==> src/rtl/fifo_pkg.sv <==
// Shared async-FIFO package: default sizes, output register states and the
// binary/Gray pointer conversions used by both the read and write controllers.
package fifo_pkg;

    localparam int DATA_SIZE_DEF = 32;
    localparam int ADDR_SIZE_DEF = 6;

    // Widest pointer the conversion helpers handle; callers cast to their width.
    localparam int PTR_W_MAX = 32;

    typedef enum logic {
        OUT_EMPTY = 1'b0,
        OUT_FULL  = 1'b1
    } out_state_t;

    function automatic logic [PTR_W_MAX-1:0] bin2gray(input logic [PTR_W_MAX-1:0] bin);
        return bin ^ (bin >> 1);
    endfunction

    function automatic logic [PTR_W_MAX-1:0] gray2bin(input logic [PTR_W_MAX-1:0] gray);
        logic [PTR_W_MAX-1:0] bin;
        bin[PTR_W_MAX-1] = gray[PTR_W_MAX-1];
        for (int i = PTR_W_MAX - 2; i >= 0; i--) begin
            bin[i] = bin[i+1] ^ gray[i];
        end
        return bin;
    endfunction

endpackage

==> src/rtl/fifo_out_reg.sv <==
// One-entry valid/ready output register for the FIFO read side. A word is
// loaded whenever the controller fetches; it is held until the consumer takes it.
module fifo_out_reg
    import fifo_pkg::*;
#(
    parameter int DATA_SIZE = DATA_SIZE_DEF
) (
    input  logic                 clk_i,
    input  logic                 rst_i,
    input  logic                 fetch_i,
    input  logic [DATA_SIZE-1:0] fetch_data_i,
    input  logic                 dready_i,
    output logic [DATA_SIZE-1:0] dout_o,
    output logic                 dvalid_o,
    output logic                 accept_o
);

    out_state_t           state_q;
    logic                 dvalid_q;
    logic [DATA_SIZE-1:0] dout_q;

    // The register can take a new word when it is empty or being drained this cycle.
    assign accept_o = !dvalid_q || dready_i;
    assign dout_o   = dout_q;
    assign dvalid_o = dvalid_q;

    // Two-state holding register; dout only changes on a fetch, so it is stable while stalled.
    always_ff @(posedge clk_i) begin
        if (rst_i) begin
            state_q  <= OUT_EMPTY;
            dvalid_q <= 1'b0;
            dout_q   <= '0;
        end else begin
            case (state_q)
                OUT_EMPTY: begin
                    if (fetch_i) begin
                        state_q  <= OUT_FULL;
                        dvalid_q <= 1'b1;
                        dout_q   <= fetch_data_i;
                    end
                end
                OUT_FULL: begin
                    if (dready_i) begin
                        if (fetch_i) begin
                            dout_q <= fetch_data_i;
                        end else begin
                            state_q  <= OUT_EMPTY;
                            dvalid_q <= 1'b0;
                        end
                    end
                end
                default: begin
                    state_q  <= OUT_EMPTY;
                    dvalid_q <= 1'b0;
                end
            endcase
        end
    end

endmodule

==> src/rtl/fifo_rd_ctrl.sv <==
// Read-side controller of the async FIFO (rclk domain). Owns the binary and
// Gray read pointers, derives empty from the synchronized write pointer and
// feeds the output register. Define FIFO_RD_LEVEL_EN to add the rlevel output.
module fifo_rd_ctrl
    import fifo_pkg::*;
#(
    parameter int DATA_SIZE = DATA_SIZE_DEF,
    parameter int ADDR_SIZE = ADDR_SIZE_DEF
) (
    input  logic                 rclk,
    input  logic                 rrst,
    input  logic [ADDR_SIZE:0]   rq2_wptr,
    input  logic [DATA_SIZE-1:0] rdata,
    output logic [ADDR_SIZE-1:0] raddr,
    output logic [ADDR_SIZE:0]   rptr,
`ifdef FIFO_RD_LEVEL_EN
    output logic [ADDR_SIZE:0]   rlevel,
`endif
    output logic                 rempty,
    output logic [DATA_SIZE-1:0] dout,
    output logic                 dvalid,
    input  logic                 dready
);

    localparam int PW = ADDR_SIZE + 1;

    logic [PW-1:0] rbin_q;
    logic [PW-1:0] rbin_d;
    logic [PW-1:0] rptr_q;
    logic [PW-1:0] rgray_d;
    logic          rempty_q;
    logic          fetch;
    logic          accept;

    // A word leaves memory only when memory holds one and the output register can take it.
    assign fetch   = !rempty_q && accept;
    assign rbin_d  = rbin_q + PW'(fetch);
    assign rgray_d = PW'(bin2gray(PTR_W_MAX'(rbin_d)));

    assign raddr  = rbin_q[ADDR_SIZE-1:0];
    assign rptr   = rptr_q;
    assign rempty = rempty_q;

    // Pointer and empty-flag registers; empty compares the next Gray pointer so it is never late.
    always_ff @(posedge rclk) begin
        if (rrst) begin
            rbin_q   <= '0;
            rptr_q   <= '0;
            rempty_q <= 1'b1;
        end else begin
            rbin_q   <= rbin_d;
            rptr_q   <= rgray_d;
            rempty_q <= (rgray_d == rq2_wptr);
        end
    end

    fifo_out_reg #(
        .DATA_SIZE (DATA_SIZE)
    ) u_out_reg (
        .clk_i        (rclk),
        .rst_i        (rrst),
        .fetch_i      (fetch),
        .fetch_data_i (rdata),
        .dready_i     (dready),
        .dout_o       (dout),
        .dvalid_o     (dvalid),
        .accept_o     (accept)
    );

`ifdef FIFO_RD_LEVEL_EN
    logic [PW-1:0] wbin;
    logic          dvalid_d;
    logic [PW-1:0] rlevel_d;
    logic [PW-1:0] rlevel_q;

    assign wbin     = PW'(gray2bin(PTR_W_MAX'(rq2_wptr)));
    assign dvalid_d = fetch || (dvalid && !dready);
    assign rlevel_d = wbin - rbin_d + PW'(dvalid_d);
    assign rlevel   = rlevel_q;

    // Occupancy counts words still in memory plus the one held in the output register.
    always_ff @(posedge rclk) begin
        if (rrst) begin
            rlevel_q <= '0;
        end else begin
            rlevel_q <= rlevel_d;
        end
    end
`endif

endmodule

==> config.mk <==
export PLATFORM = ihp-sg13g2
export DESIGN_NAME = fifo_rd_ctrl
export DESIGN_NICKNAME = d
export VERILOG_FILES = /design/src/rtl/fifo_pkg.sv /design/src/rtl/fifo_out_reg.sv /design/src/rtl/fifo_rd_ctrl.sv
export SDC_FILE = /design/constraint.sdc
export NUM_CORES = 1
export LEC_CHECK = 0
export ABC_AREA = 1
export BUFFER_PORTS_ARGS = -buffer_cell sg13g2_buf_2
export CORE_AREA = 18 18 109 112
export DETAILED_ROUTE_END_ITERATION = 16
export DIE_AREA = 0 0 127 130
export PLACE_DENSITY_LB_ADDON = 0.05
export SYNTH_ARGS = -nofsm -noshare
export SYNTH_HDL_FRONTEND = slang
export SYNTH_SLANG_ARGS = --single-unit
export TNS_END_PERCENT = 1
==> constraint.sdc <==
create_clock -name rclk -period 1.5 [get_ports rclk]
set_input_delay 0.075 -clock rclk [delete_from_list [all_inputs] [get_ports rclk]]
set_output_delay 0.075 -clock rclk [all_outputs]
set_load 0.01 [all_outputs]
==> summary.md, run 1 <==
| Metric | Value |
|---|---|
| H-Tree Depth | 3 |
| CTS buffer count | 9 |
| Wire length the detailed router placed on Metal2 | around 4300 µm |
| Drt first pass iters | 4 |
| Power density over the cells | 494 nW/µm² |
| Root buf cell | buf_4 |
| Vias per cell | between 4 and 5 |
| Period utilisation layout | between 80% and 90% |
| Average cell area after synthesis | 16.0 µm² |
| Initial antenna violation count | 0 |
| Critical Setup Path Class | register to register |
| RSZ-0062 raised after global routing | no |
| Die span in y | between 100 and 150 µm |
| Initial Utilization | between 40% and 50% |
| Total length of routed Metal3 wires | 3560 µm |
| Number of setup violations in the final report | 0 |
| Clock net sink count | 48 |
| Number of max-cap violations | 0 |
| Final critical-path required period | between 1 and 1.5 ns |
| Max Root-Sink Buffers | 2 |
| Arrival time at the worst endpoint | around 1.4 ns |
| Normalized max-slew margin | 91.0% |
| Post-Place Cells | about 390 |
| DR top layer | Metal4 |
| Aggregate global-route resource usage | ~6.8% |
| Metal4 WL post-DR | between 30 and 40 µm |
| Clock-pin slew on the worst setup and hold paths | 0.05 ns |
| Post-synth design cell area | 4000 µm² |
| Count of final max-slew check failures | 0 |
| Number of max-fanout violations in the final report | 0 |
| Antenna cell count | 0 |
| # Taps | 0 |
| # rows | 24 |
| Count of unique library cells instantiated by Yosys | 20 |
| Detail Route Antenna Nets | 0 |
| Number of resized instances in the post-cts repair step | 0 |
| First-pass GRT wire length | 12200 µm |
| Kind of path behind the tightest hold check | input pin to register |
| Detailed placer's ending HPWL | around 6600 µm |
| Placeable core region | 8230 µm² |
| Tot Pwr | roughly 0.0026 W |
| Hold-fix buffers, CTS | 0 |
| Worst clock skew | 0.00289 ns |
| Horizontal extent of the die | about 130 µm |
| Insertion delay of the later-clocked pin in the worst-skew pair | between 0.2 and 0.25 ns |
| Wirelength, routed | between 7000 and 8000 µm |
| Top fanout value on the critical path | 5 |
| Remaining Overflow, GRT | 0 |
| Peak Freq | between 700 and 800 MHz |
| Sequential fraction of the synthesis area | roughly three fifths |
| Starting DRC count in detailed routing | 64 |
| Via total after detailed routing | ~1900 |
| Maximum vdd ir drop | approximately 8.3 mV |
| Share of cells above drive strength 1 | ~26% |
| TNS Setup | 0 ns |
| Final weighted congestion of routability-driven global placement | between 0.5 and 0.6 |
| Synth warnings | 1 |
| Area of the die | ~17000 µm² |
| Post-CTS Repair Setup Buffers | 0 |
| Post-synthesis to final-layout area growth | 32.9% |
| Worst Hold Margin | approximately 0.026 ns |
| Required time at the worst-slack endpoint | 1.61 ns |
| Count of nets after finishing | approximately 440 |
| Leak | around 210 nW |
| Average routed wire per standard cell | 19.8 µm |
| Run status | finished clean |
| Count of input and output buffers | between 80 and 90 |
| CP Capture Type | register |
| CTS tree | done |
| Startpoint type of the worst setup path | register |
| Number of global-route vias before repair | ~2000 |
| Measured slew at the worst slew-check pin | about 0.23 ns |
| Ports | 89 |
| Maximum number of pins on one net before global-route repair | 9 |
| Post-route non-filler standard cell count | 400 |
| Hold violation count in the final report | 0 |
| DRC viols | 0 |
| Cell count after synthesis | 250 |
| Number of synthesized register bits | 48 |
| Count of fill cells added during filler insertion | 442 |
-- Yosys cell counts --
| library cell | number | share of area, % |
|---|---|---|
| dfrbpq_1 | 48 | 59 |
| inv_1 | 46 | 6.3 |
| a21oi_1 | 35 | 7.9 |
| o21ai_1 | 33 | 7.5 |
| nand2_1 | 18 | 3.3 |
| nand3_1 | 17 | 3.9 |
| nor2_1 | 13 | 2.4 |
| buf_1 | 12 | 2.2 |
| xnor2_1 | 6 | 2.2 |
| and3_1 | 4 | 1.3 |
| nand2_2 | 4 | 1.1 |
| nand2b_1 | 4 | 0.91 |
| nand4_1 | 2 | 0.54 |
| nor3_1 | 2 | 0.45 |
| a22oi_1 | 1 | 0.27 |
| and2_1 | 1 | 0.23 |
| inv_2 | 1 | 0.18 |
| inv_4 | 1 | 0.27 |
| nor2b_1 | 1 | 0.23 |
| tiehi | 1 | 0.18 |
-- final cells by class --
cell class	count	area, µm²	share of cell area, %
flip-flops and latches	48	2350	44.3
multi-input cells	141	1280	24.2
repair buffers	106	929	17.5
clock buffers	9	131	2.46
tie cells	48	348	6.56
inverters	48	269	5.06
-- routing by layer --
layer,up-vias,GRT usage (%)
Metal1,1092,-
Metal2,786,16.8
Metal3,13,10.9
Metal4,0,0
Metal5,-,0
-- through the flow --
step / area, µm² / utilization, % / worst slack (ns)
2_1_floorplan: 4340 / - / 0.323
3_3_place_gp: 5180 / 62.9 / 0.189
3_5_place_dp: 5180 / 62.9 / 0.180
4_1_cts: 5310 / 64.5 / 0.164
5_1_grt: 5310 / 64.5 / 0.00422
6_report: 5310 / 64.5 / 0.180
-- flip-flops by register name (all words and copies together) (netlist names) --
signal	flops
rbin_q	7
u_out_reg.dvalid_o	1
u_out_reg.state_q	1
rempty	1
rptr	6
u_out_reg.dout_o	32
-- logic make-up (layout without fill, tap and decap cells) --
kind of cell,after synthesis,in the layout,share of synthesized area (%)
xor+xnor,6,6,2.18
simple gates,66,66,14.2
other cells,1,48,0.182
compound gates,69,69,15.7
buf+inv,60,163,8.90
flops,48,48,58.8
-- where the power goes --
part / internal (W) / switching [W]
clock: 0.000221 / 0.000263
combinational: 0.000122 / 0.000160
sequential: 0.00183 / 0.0000262
total: 0.00218 / 0.000449
-- worst paths after layout --
| path | start | endpoint | slack [ns] | cells past startpoint |
|---|---|---|---|---|
| max reg2reg | u_out_reg.dvalid_o | rempty | 0.18 | 10 |
| min | rrst | rbin_q[6] | 0.03 | 2 |
| min reg2reg | u_out_reg.dout_o[12] | u_out_reg.dout_o[12] | 0.29 | 2 |
| max | u_out_reg.dvalid_o | rempty | 0.18 | 10 |
-- placed cells by master (no fill, tap or decap) --
cell type  instances
xnor2_1            6
nand2_2            4
nor2_1            13
inv_2              1
nand4_1            2
a21oi_1           35
tiehi             48
buf_4              9
inv_1             46
buf_2             88
dfrbpq_1          48
and2_1             1
nand2b_1           4
nand3_1           17
nor2b_1            1
nor3_1             2
buf_1             18
and3_1             4
inv_4              1
a22oi_1            1
o21ai_1           33
nand2_1           18
-- worst max-delay path, cell delays in order, from the launching register on --
cell and delay, ns:
dfrbpq_1 0.20, nand2_2 0.05, nand4_1 0.20, nor3_1 0.20
nand3_1 0.13, nand2_1 0.08, nand2_2 0.05, xnor2_1 0.09
nor2_1 0.09, nand2_1 0.07, nand2_1 0.03
Note: power is estimated with default switching activity, not from simulation.
==> run 2: changes to the inputs <==
Settings changed: CORE_AREA 18 18 109 112 to 18 18 115 118, DIE_AREA 0 0 127 130 to 0 0 133 136, SYNTH_HIERARCHICAL from default to 1.
==> run 2 against run 1 <==
Against the previous run:
- via count up 14%
- routed wire length up 13%
- clock power up 0.8%
- fmax up 2.1%
- critical path type unchanged
- largest cell class unchanged
- largest power group unchanged
- highest routed layer unchanged
==> summary.md, run 2 <==
| Metric | Value |
|---|---|
| Period utilisation layout | 86.2% (-1.8 points) |
| Count of input and output buffers | 88 (unchanged) |
| Number of resized instances in the post-cts repair step | 0 (unchanged) |
| Final critical-path required period | 1.29 ns (-0.0269 ns) |
| Commonest non-fill, non-tap cell in the layout | buf_2 |
| DRC viols | 0 (unchanged) |
| Maximum vdd ir drop | 4.78 mV (-42%) |
| Endpoint of the worst setup timing path | rempty |
| Worst clock skew | 0.00472 ns (+0.00183 ns) |
| Hold-fix buffers, CTS | 0 (unchanged) |
| Most frequent cells in the layout | buf_2 (88), nand2_1 (51), nand3_1 (49), dfrbpq_1 (48), tiehi (48) |
| First-pass GRT wire length | 13800 µm (+13%) |
| Maximum number of pins on one net before global-route repair | 9 (unchanged) |
| Post-synthesis cell type with the largest combined area | dfrbpq_1 |
| Share of cells above drive strength 1 | 29.1% (+3.4 points) |
| Post-CTS Repair Setup Buffers | 0 (unchanged) |
| Ports | 89 (unchanged) |
| Start point of the critical path | u_out_reg/dvalid_o |
| Crit path top cell by count | nand2_1 |
| Detail Route Antenna Nets | 0 (unchanged) |
| Global routing usage on Metal4 | 0% (unchanged) |
| List of cells traversed by the critical path | nand2_1 > nand3_1 > nor3_2 > nand2_2 > nand2_1 > nand2_1 > nand3_1 > nand3_1 > nor2_1 > nand2_1 > nand2_1 |
| Count of final max-slew check failures | 0 (unchanged) |
| Number of max-fanout violations in the final report | 0 (unchanged) |
| Area contributors post-synth | dfrbpq_1 (49%), nand2b_2 (9.4%), nand3_1 (9.3%), nand2_1 (7.7%), nor2b_1 (6.4%) |
| Cell with the largest stage delay on the worst path | dfrbpq_1 |
| Post-synthesis to final-layout area growth | 26.2% |
| Reg-to-reg critical path startpoint | u_out_reg/dvalid_o |
| Max reg flops | 32 (unchanged) |
| Average cell area after synthesis | 15.1 µm² (-5.5%) |
| Proportion of netlist area held by the largest area contributor | 49.1% (-9.7 points) |
| Sequential fraction of the synthesis area | 49.1% (-9.7 points) |
| Count of unique library cells instantiated by Yosys | 23 (+15%) |
| Initial Utilization | 50.5% (+1.9 points) |
| Number of global-route vias before repair | 2215 (+11%) |
| Register-to-register path setup slack | 0.21 ns (+0.03 ns) |
| Aggregate global-route resource usage | 7.01% (+0.23 points) |
| CTS tree | done |
| Hold violation count in the final report | 0 (unchanged) |
| Placeable core region | 9480 µm² (+15%) |
| RSZ-0062 raised after global routing | no |
| # Taps | 0 (unchanged) |
| Leak | 241 nW (+16%) |
| Starting DRC count in detailed routing | 98 (+53%) |
| Initial antenna violation count | 0 (unchanged) |
| Area of the die | 18100 µm² (+9.6%) |
| RR Endpoint | rempty |
| Synth warnings | 4 (+3) |
| Number of synthesized register bits | 48 (unchanged) |
| Measured slew at the worst slew-check pin | 0.260 ns (+0.0341 ns) |
| Count of nets after finishing | 511 (+15%) |
| Global Route Metal2 Usage | 18.8% (+2.0 points) |
| Number of max-cap violations | 0 (unchanged) |
| Root buf cell | buf_4 |
| Final weighted congestion of routability-driven global placement | 0.487 (-9.0%) |
| Leading post-synthesis cells by instance count | nand2_1 (51), nand3_1 (49), dfrbpq_1 (48) |
| Detailed placer's ending HPWL | 7370 µm (+12%) |
| Tot Pwr | 0.00277 W (+5.5%) |
| Max Root-Sink Buffers | 2 (unchanged) |
| Die span in y | 136 µm (+4.6%) |
| Insertion delay of the later-clocked pin in the worst-skew pair | 0.23 ns (about the same) |
| Worst-case setup slack after placement | 0.213 ns (+0.0325 ns) |
| Metal3 GRT Util | 10.4% (-0.50 points) |
| Final worst setup slack | 0.207 ns (+0.0269 ns) |
| H-Tree Depth | 3 (unchanged) |
| Post-synth design cell area | 4790 µm² (+20%) |
| Vias per cell | 4.63 (-2.2%) |
| CTS buffer count | 9 (unchanged) |
| Top FF cell, synth | dfrbpq_1 |
| Average routed wire per standard cell | 19.3 µm (-2.8%) |
| CP Capture Type | register |
| Kind of path behind the tightest hold check | input pin to register |
| Clock net sink count | 48 (unchanged) |
| Peak Freq | 774 MHz (+2.1%) |
| Number of setup violations in the final report | 0 (unchanged) |
| Clock-pin slew on the worst setup and hold paths | 0.05 ns (about the same) |
| Horizontal extent of the die | 133 µm (+4.7%) |
| # rows | 26 (+8.3%) |
| Required time at the worst-slack endpoint | 1.61 ns (about the same) |
| Arrival time at the worst endpoint | 1.40 ns (-0.03 ns) |
| Placed cell areas | 5910 µm² (+14%) |
| Via total after detailed routing | 2160 (+14%) |
| Count of fill cells added during filler insertion | 536 (+21%) |
| Drt first pass iters | 4 (unchanged) |
| Antenna cell count | 0 (unchanged) |
| Gr busiest metal | Metal2 |
| Startpoint type of the worst setup path | register |
| Power density over the cells | 458 nW/µm² (-7.3%) |
| Post-Layout Inst Area | 6040 µm² (+14%) |
| Run status | finished clean |
| Remaining Overflow, GRT | 0 (unchanged) |
| Cell count after synthesis | 317 (+27%) |
| Top fanout value on the critical path | 4 (-1) |
| TNS Setup | 0 ns (unchanged) |
| Wirelength, routed | 8990 µm (+13%) |
| Normalized max-slew margin | 89.6% (-1.4 points) |
| Critical Setup Path Class | register to register |
| Most instantiated library cell after synthesis | nand2_1 |
| Worst reg2reg path depth | 11 (+1) |
| Delay contributed by the slowest stage of the critical path | 0.20 ns (about the same) |
[run 2: changes by cell type after synthesis, sizes merged, moves of 4 or more]
cell / change
o21ai: -32
nor2: -4
nand3: +32
nor2b: +33
a21oi: -30
nand2b: +32
nand2: +34
[run 2: logic make-up after synthesis]
group           after synthesis  synth area share, %
xor+xnor                      6                 1.82
flops                        48                 49.1
other cells                   2                0.303
buf+inv                      61                 8.83
simple gates                194                 38.8
compound gates                6                 1.14
[run 2: metrics by stage]
step	hold WS [ns]	std cells	utilization [%]
finish	0.101	467	63.7
global route	0.0859	467	63.7
CTS	0.0919	467	63.7
detailed placement	0.304	458	62.3
global placement	0.303	458	62.3
floorplan	0.128	363	-
[run 2: layout make-up]
cell class | count | area (µm²) | share of cell area [%]
Multi-Input combinational cell | 206 | 2000 | 33.1
Timing Repair Buffer | 108 | 943 | 15.6
Sequential cell | 48 | 2350 | 38.9
Tie cell | 48 | 348 | 5.77
Clock buffer | 9 | 131 | 2.16
Inverter | 48 | 269 | 4.44
[run 2: worst min path at each step]
stage / from / endpoint / slack, ns / depth (start not counted)
floorplan: rrst / rbin_q[6] / 0.13 / 1
global placement: rptr[2] / rptr[2] / 0.30 / 1
detailed placement: rptr[4] / rptr[4] / 0.30 / 1
CTS: rdata[15] / u_out_reg/dout_o[15] / 0.09 / 5
global route: rdata[29] / u_out_reg/dout_o[29] / 0.09 / 5
finish: rdata[27] / u_out_reg/dout_o[27] / 0.10 / 5
[run 2: worst max-delay path: cells and delay by family, from the launching register on]
family        cells  cell delay, ns
simple gates     11            0.99
flops             1            0.20
[run 2: where the power goes]
part / internal (W) / switching (W)
Combinational: 0.000223 / 0.000194
Clock: 0.000221 / 0.000267
Sequential: 0.00184 / 0.0000271
Total: 0.00228 / 0.000488
[run 2: layer usage]
| metal | wire [µm] | vias up | part of all wire, % |
|---|---|---|---|
| Metal5 | 0 | - | 0 |
| Metal1 | - | 1259 | - |
| Metal4 | 65 | 0 | 0.72 |
| Metal2 | 5050 | 884 | 56 |
| Metal3 | 3880 | 17 | 43 |
==> run 3: changes to the inputs <==
Settings changed: ABC_AREA 1 to default.
==> run 3 against run 2 <==
Against the previous run:
- hold slack lost 0.080 ns
- fmax shrank 7.6%
- utilization shrank 0.71 points
- cell count shrank 13%
- sequential share of layout area grew 0.44 points
- worst setup slack lost 0.11 ns
- flip-flop and latch count is the same
- die area is the same
- largest cell class unchanged
- largest power group unchanged
==> summary.md, run 3 <==
| Metric | Value |
|---|---|
| Number of max-cap violations | 0 (unchanged) |
| Leak | 249 nW (+3.5%) |
| TNS Setup | 0 ns (unchanged) |
| Initial Utilization | 49.8% (-0.73 points) |
| Die span in y | 136 µm (unchanged) |
| Max reg flops | 32 (unchanged) |
| Placeable core region | 9480 µm² (unchanged) |
| Commonest non-fill, non-tap cell in the layout | buf_2 |
| Count of input and output buffers | 88 (unchanged) |
| Post-CTS Repair Setup Buffers | 0 (unchanged) |
| Area contributors post-synth | dfrbpq_1 (50%), nor2b_1 (13%), mux2_1 (12%), xnor2_1 (3.7%), buf_16 (2.9%) |
| Proportion of netlist area held by the largest area contributor | 49.8% (+0.72 points) |
| Area of the die | 18100 µm² (unchanged) |
| Insertion delay of the later-clocked pin in the worst-skew pair | 0.23 ns (about the same) |
| Post-synthesis cell type with the largest combined area | dfrbpq_1 |
| Power spent charging and discharging nets | 0.000436 W (-11%) |
| Measured slew at the worst slew-check pin | 0.252 ns (-0.00708 ns) |
| Starting DRC count in detailed routing | 111 (+13%) |
| Maximum vdd ir drop | 3.74 mV (-22%) |
| CTS tree | done |
| Arrival time at the worst endpoint | 1.51 ns (+0.11 ns) |
| RSZ-0062 raised after global routing | no |
| Count of unique library cells instantiated by Yosys | 32 (+39%) |
| Internal power | 0.00225 W (-1.3%) |
| Final critical-path required period | 1.40 ns (+0.107 ns) |
| Part of the total power dissipated in sequential elements | 68.7% (+1.4 points) |
| CP Capture Type | register |
| Top fanout value on the critical path | 5 (+1) |
| Detail Route Antenna Nets | 0 (unchanged) |
| Worst-case setup slack after placement | 0.118 ns (-0.0945 ns) |
| Most instantiated library cell after synthesis | nor2b_1 |
| Drt first pass iters | 4 (unchanged) |
| Post-synthesis to final-layout area growth | 26.6% |
| Final weighted congestion of routability-driven global placement | 0.523 (+7.5%) |
| Most frequent cells in the layout | buf_2 (91), nor2b_1 (66), dfrbpq_1 (48), tiehi (48), mux2_1 (31) |
| Clock network power share | 18.1% (+0.5 points) |
| Initial antenna violation count | 0 (unchanged) |
| Startpoint type of the worst setup path | register |
| Net switching share of the total power | 16.2% (-1.4 points) |
| Hold-fix buffers, CTS | 0 (unchanged) |
| Max Root-Sink Buffers | 2 (unchanged) |
| Logic gate share of total power | 13.2% (-1.9 points) |
| Aggregate global-route resource usage | 6.66% (-0.34 points) |
| Clock-pin slew on the worst setup and hold paths | 0.05 ns (about the same) |
| Worst clock skew | 0.00767 ns (+0.00296 ns) |
| Post-Layout Inst Area | 5970 µm² (-1.1%) |
| Placed cell areas | 5840 µm² (-1.1%) |
| Hold violation count in the final report | 0 (unchanged) |
| Critical Setup Path Class | register to register |
| Synth warnings | 4 (unchanged) |
| Final worst setup slack | 0.100 ns (-0.107 ns) |
| Root buf cell | buf_4 |
| Post-synth design cell area | 4720 µm² (-1.4%) |
| # rows | 26 (unchanged) |
| Leading post-synthesis cells by instance count | nor2b_1 (66), dfrbpq_1 (48), mux2_1 (31) |
| Peak Freq | 714 MHz (-7.6%) |
| DRC viols | 0 (unchanged) |
| Sequential fraction of the synthesis area | 49.8% (+0.72 points) |
| Average routed wire per standard cell | 20.5 µm (+6.6%) |
| Number of max-fanout violations in the final report | 0 (unchanged) |
| Number of resized instances in the post-cts repair step | 0 (unchanged) |
| First-pass GRT wire length | 13100 µm (-5.0%) |
| Number of synthesized register bits | 48 (unchanged) |
| Vias per cell | 4.78 (+3.4%) |
| Wirelength, routed | 8300 µm (-7.8%) |
| Period utilisation layout | 93.3% (+7.1 points) |
| Run status | finished clean |
| Ports | 89 (unchanged) |
| Count of nets after finishing | 448 (-12%) |
| Required time at the worst-slack endpoint | 1.61 ns (about the same) |
| Power density over the cells | 450 nW/µm² (-1.9%) |
| Via total after detailed routing | 1933 (-11%) |
| Remaining Overflow, GRT | 0 (unchanged) |
| Share of cells above drive strength 1 | 27.5% (-1.6 points) |
| Number of setup violations in the final report | 0 (unchanged) |
| Count of final max-slew check failures | 0 (unchanged) |
| Number of global-route vias before repair | 2137 (-3.5%) |
| Horizontal extent of the die | 133 µm (unchanged) |
| H-Tree Depth | 3 (unchanged) |
| Maximum number of pins on one net before global-route repair | 9 (unchanged) |
| CTS buffer count | 9 (unchanged) |
| Top FF cell, synth | dfrbpq_1 |
| Antenna cell count | 0 (unchanged) |
| Clock net sink count | 48 (unchanged) |
| Average cell area after synthesis | 18.8 µm² (+24%) |
| Detailed placer's ending HPWL | 6790 µm (-7.9%) |
| Normalized max-slew margin | 89.9% (+0.28 points) |
| # Taps | 0 (unchanged) |
| Cell count after synthesis | 251 (-21%) |
| Kind of path behind the tightest hold check | input pin to register |
[run 3: area by class of cell]
cell class	count	area, µm²
timing repair buffer	112	1030
clock buffer	9	131
multi-input combinational	177	2060
sequential	48	2350
fill	514	3510
inverter	10	54.4
tie	48	348
[run 3: cells by family after synthesis]
kind of cell,count (synthesis),share of synthesized area (%)
AND/OR/NAND/NOR,109,21.0
AO/OA/AOI/OAI,15,3.42
buffers and inverters,24,6.15
flip-flops,48,49.8
XOR/XNOR,17,5.23
other,2,0.308
multiplexers,36,14.0
[run 3: worst max-delay path, cell delays in order (launching register included)]
cell	delay, ns
dfrbpq_1	0.19
nand2b_1	0.06
nand3b_1	0.23
or2_2	0.22
a221oi_1	0.15
a221oi_1	0.12
nor4_1	0.18
a21o_1	0.14
[run 3: power by group through the flow]
stage                     clock network, W  registers (W)  logic (W)
after floorplan                          0        0.00188   0.000231
after global placement                   0        0.00187   0.000355
after detailed placement                 0        0.00187   0.000357
after CTS                         0.000509        0.00185   0.000358
after global routing              0.000566        0.00185   0.000389
final                             0.000486        0.00185   0.000354
[run 3: path summary, 6_finish.rpt]
check	start	slack (ns)	depth (start not counted)	end
max	u_out_reg/dvalid_o	0.10	7	rempty
min	rrst	0.02	2	u_out_reg/state_q
max reg2reg	u_out_reg/dvalid_o	0.10	7	rempty
min reg2reg	u_out_reg/dvalid_o	0.31	2	u_out_reg/dvalid_o
[run 3: through the flow]
stage,power [W],utilization [%],instances,hold slack [ns]
detailed placement,0.00223,61.6,395,0.262
floorplan,0.00211,-,297,0.131
finish,0.00269,63.0,404,0.0212
global placement,0.00222,61.6,395,0.259
global route,0.00280,63.0,404,0.0139
CTS,0.00271,63.0,404,0.0201
[run 3: routing by layer]
| layer | up-vias | GRT usage [%] | routed length, µm |
|---|---|---|---|
| Metal1 | 1120 | - | - |
| Metal2 | 794 | 17.3 | 4670 |
| Metal3 | 19 | 10.3 | 3550 |
| Metal4 | 0 | 0 | 68 |
| Metal5 | - | 0 | 0 |
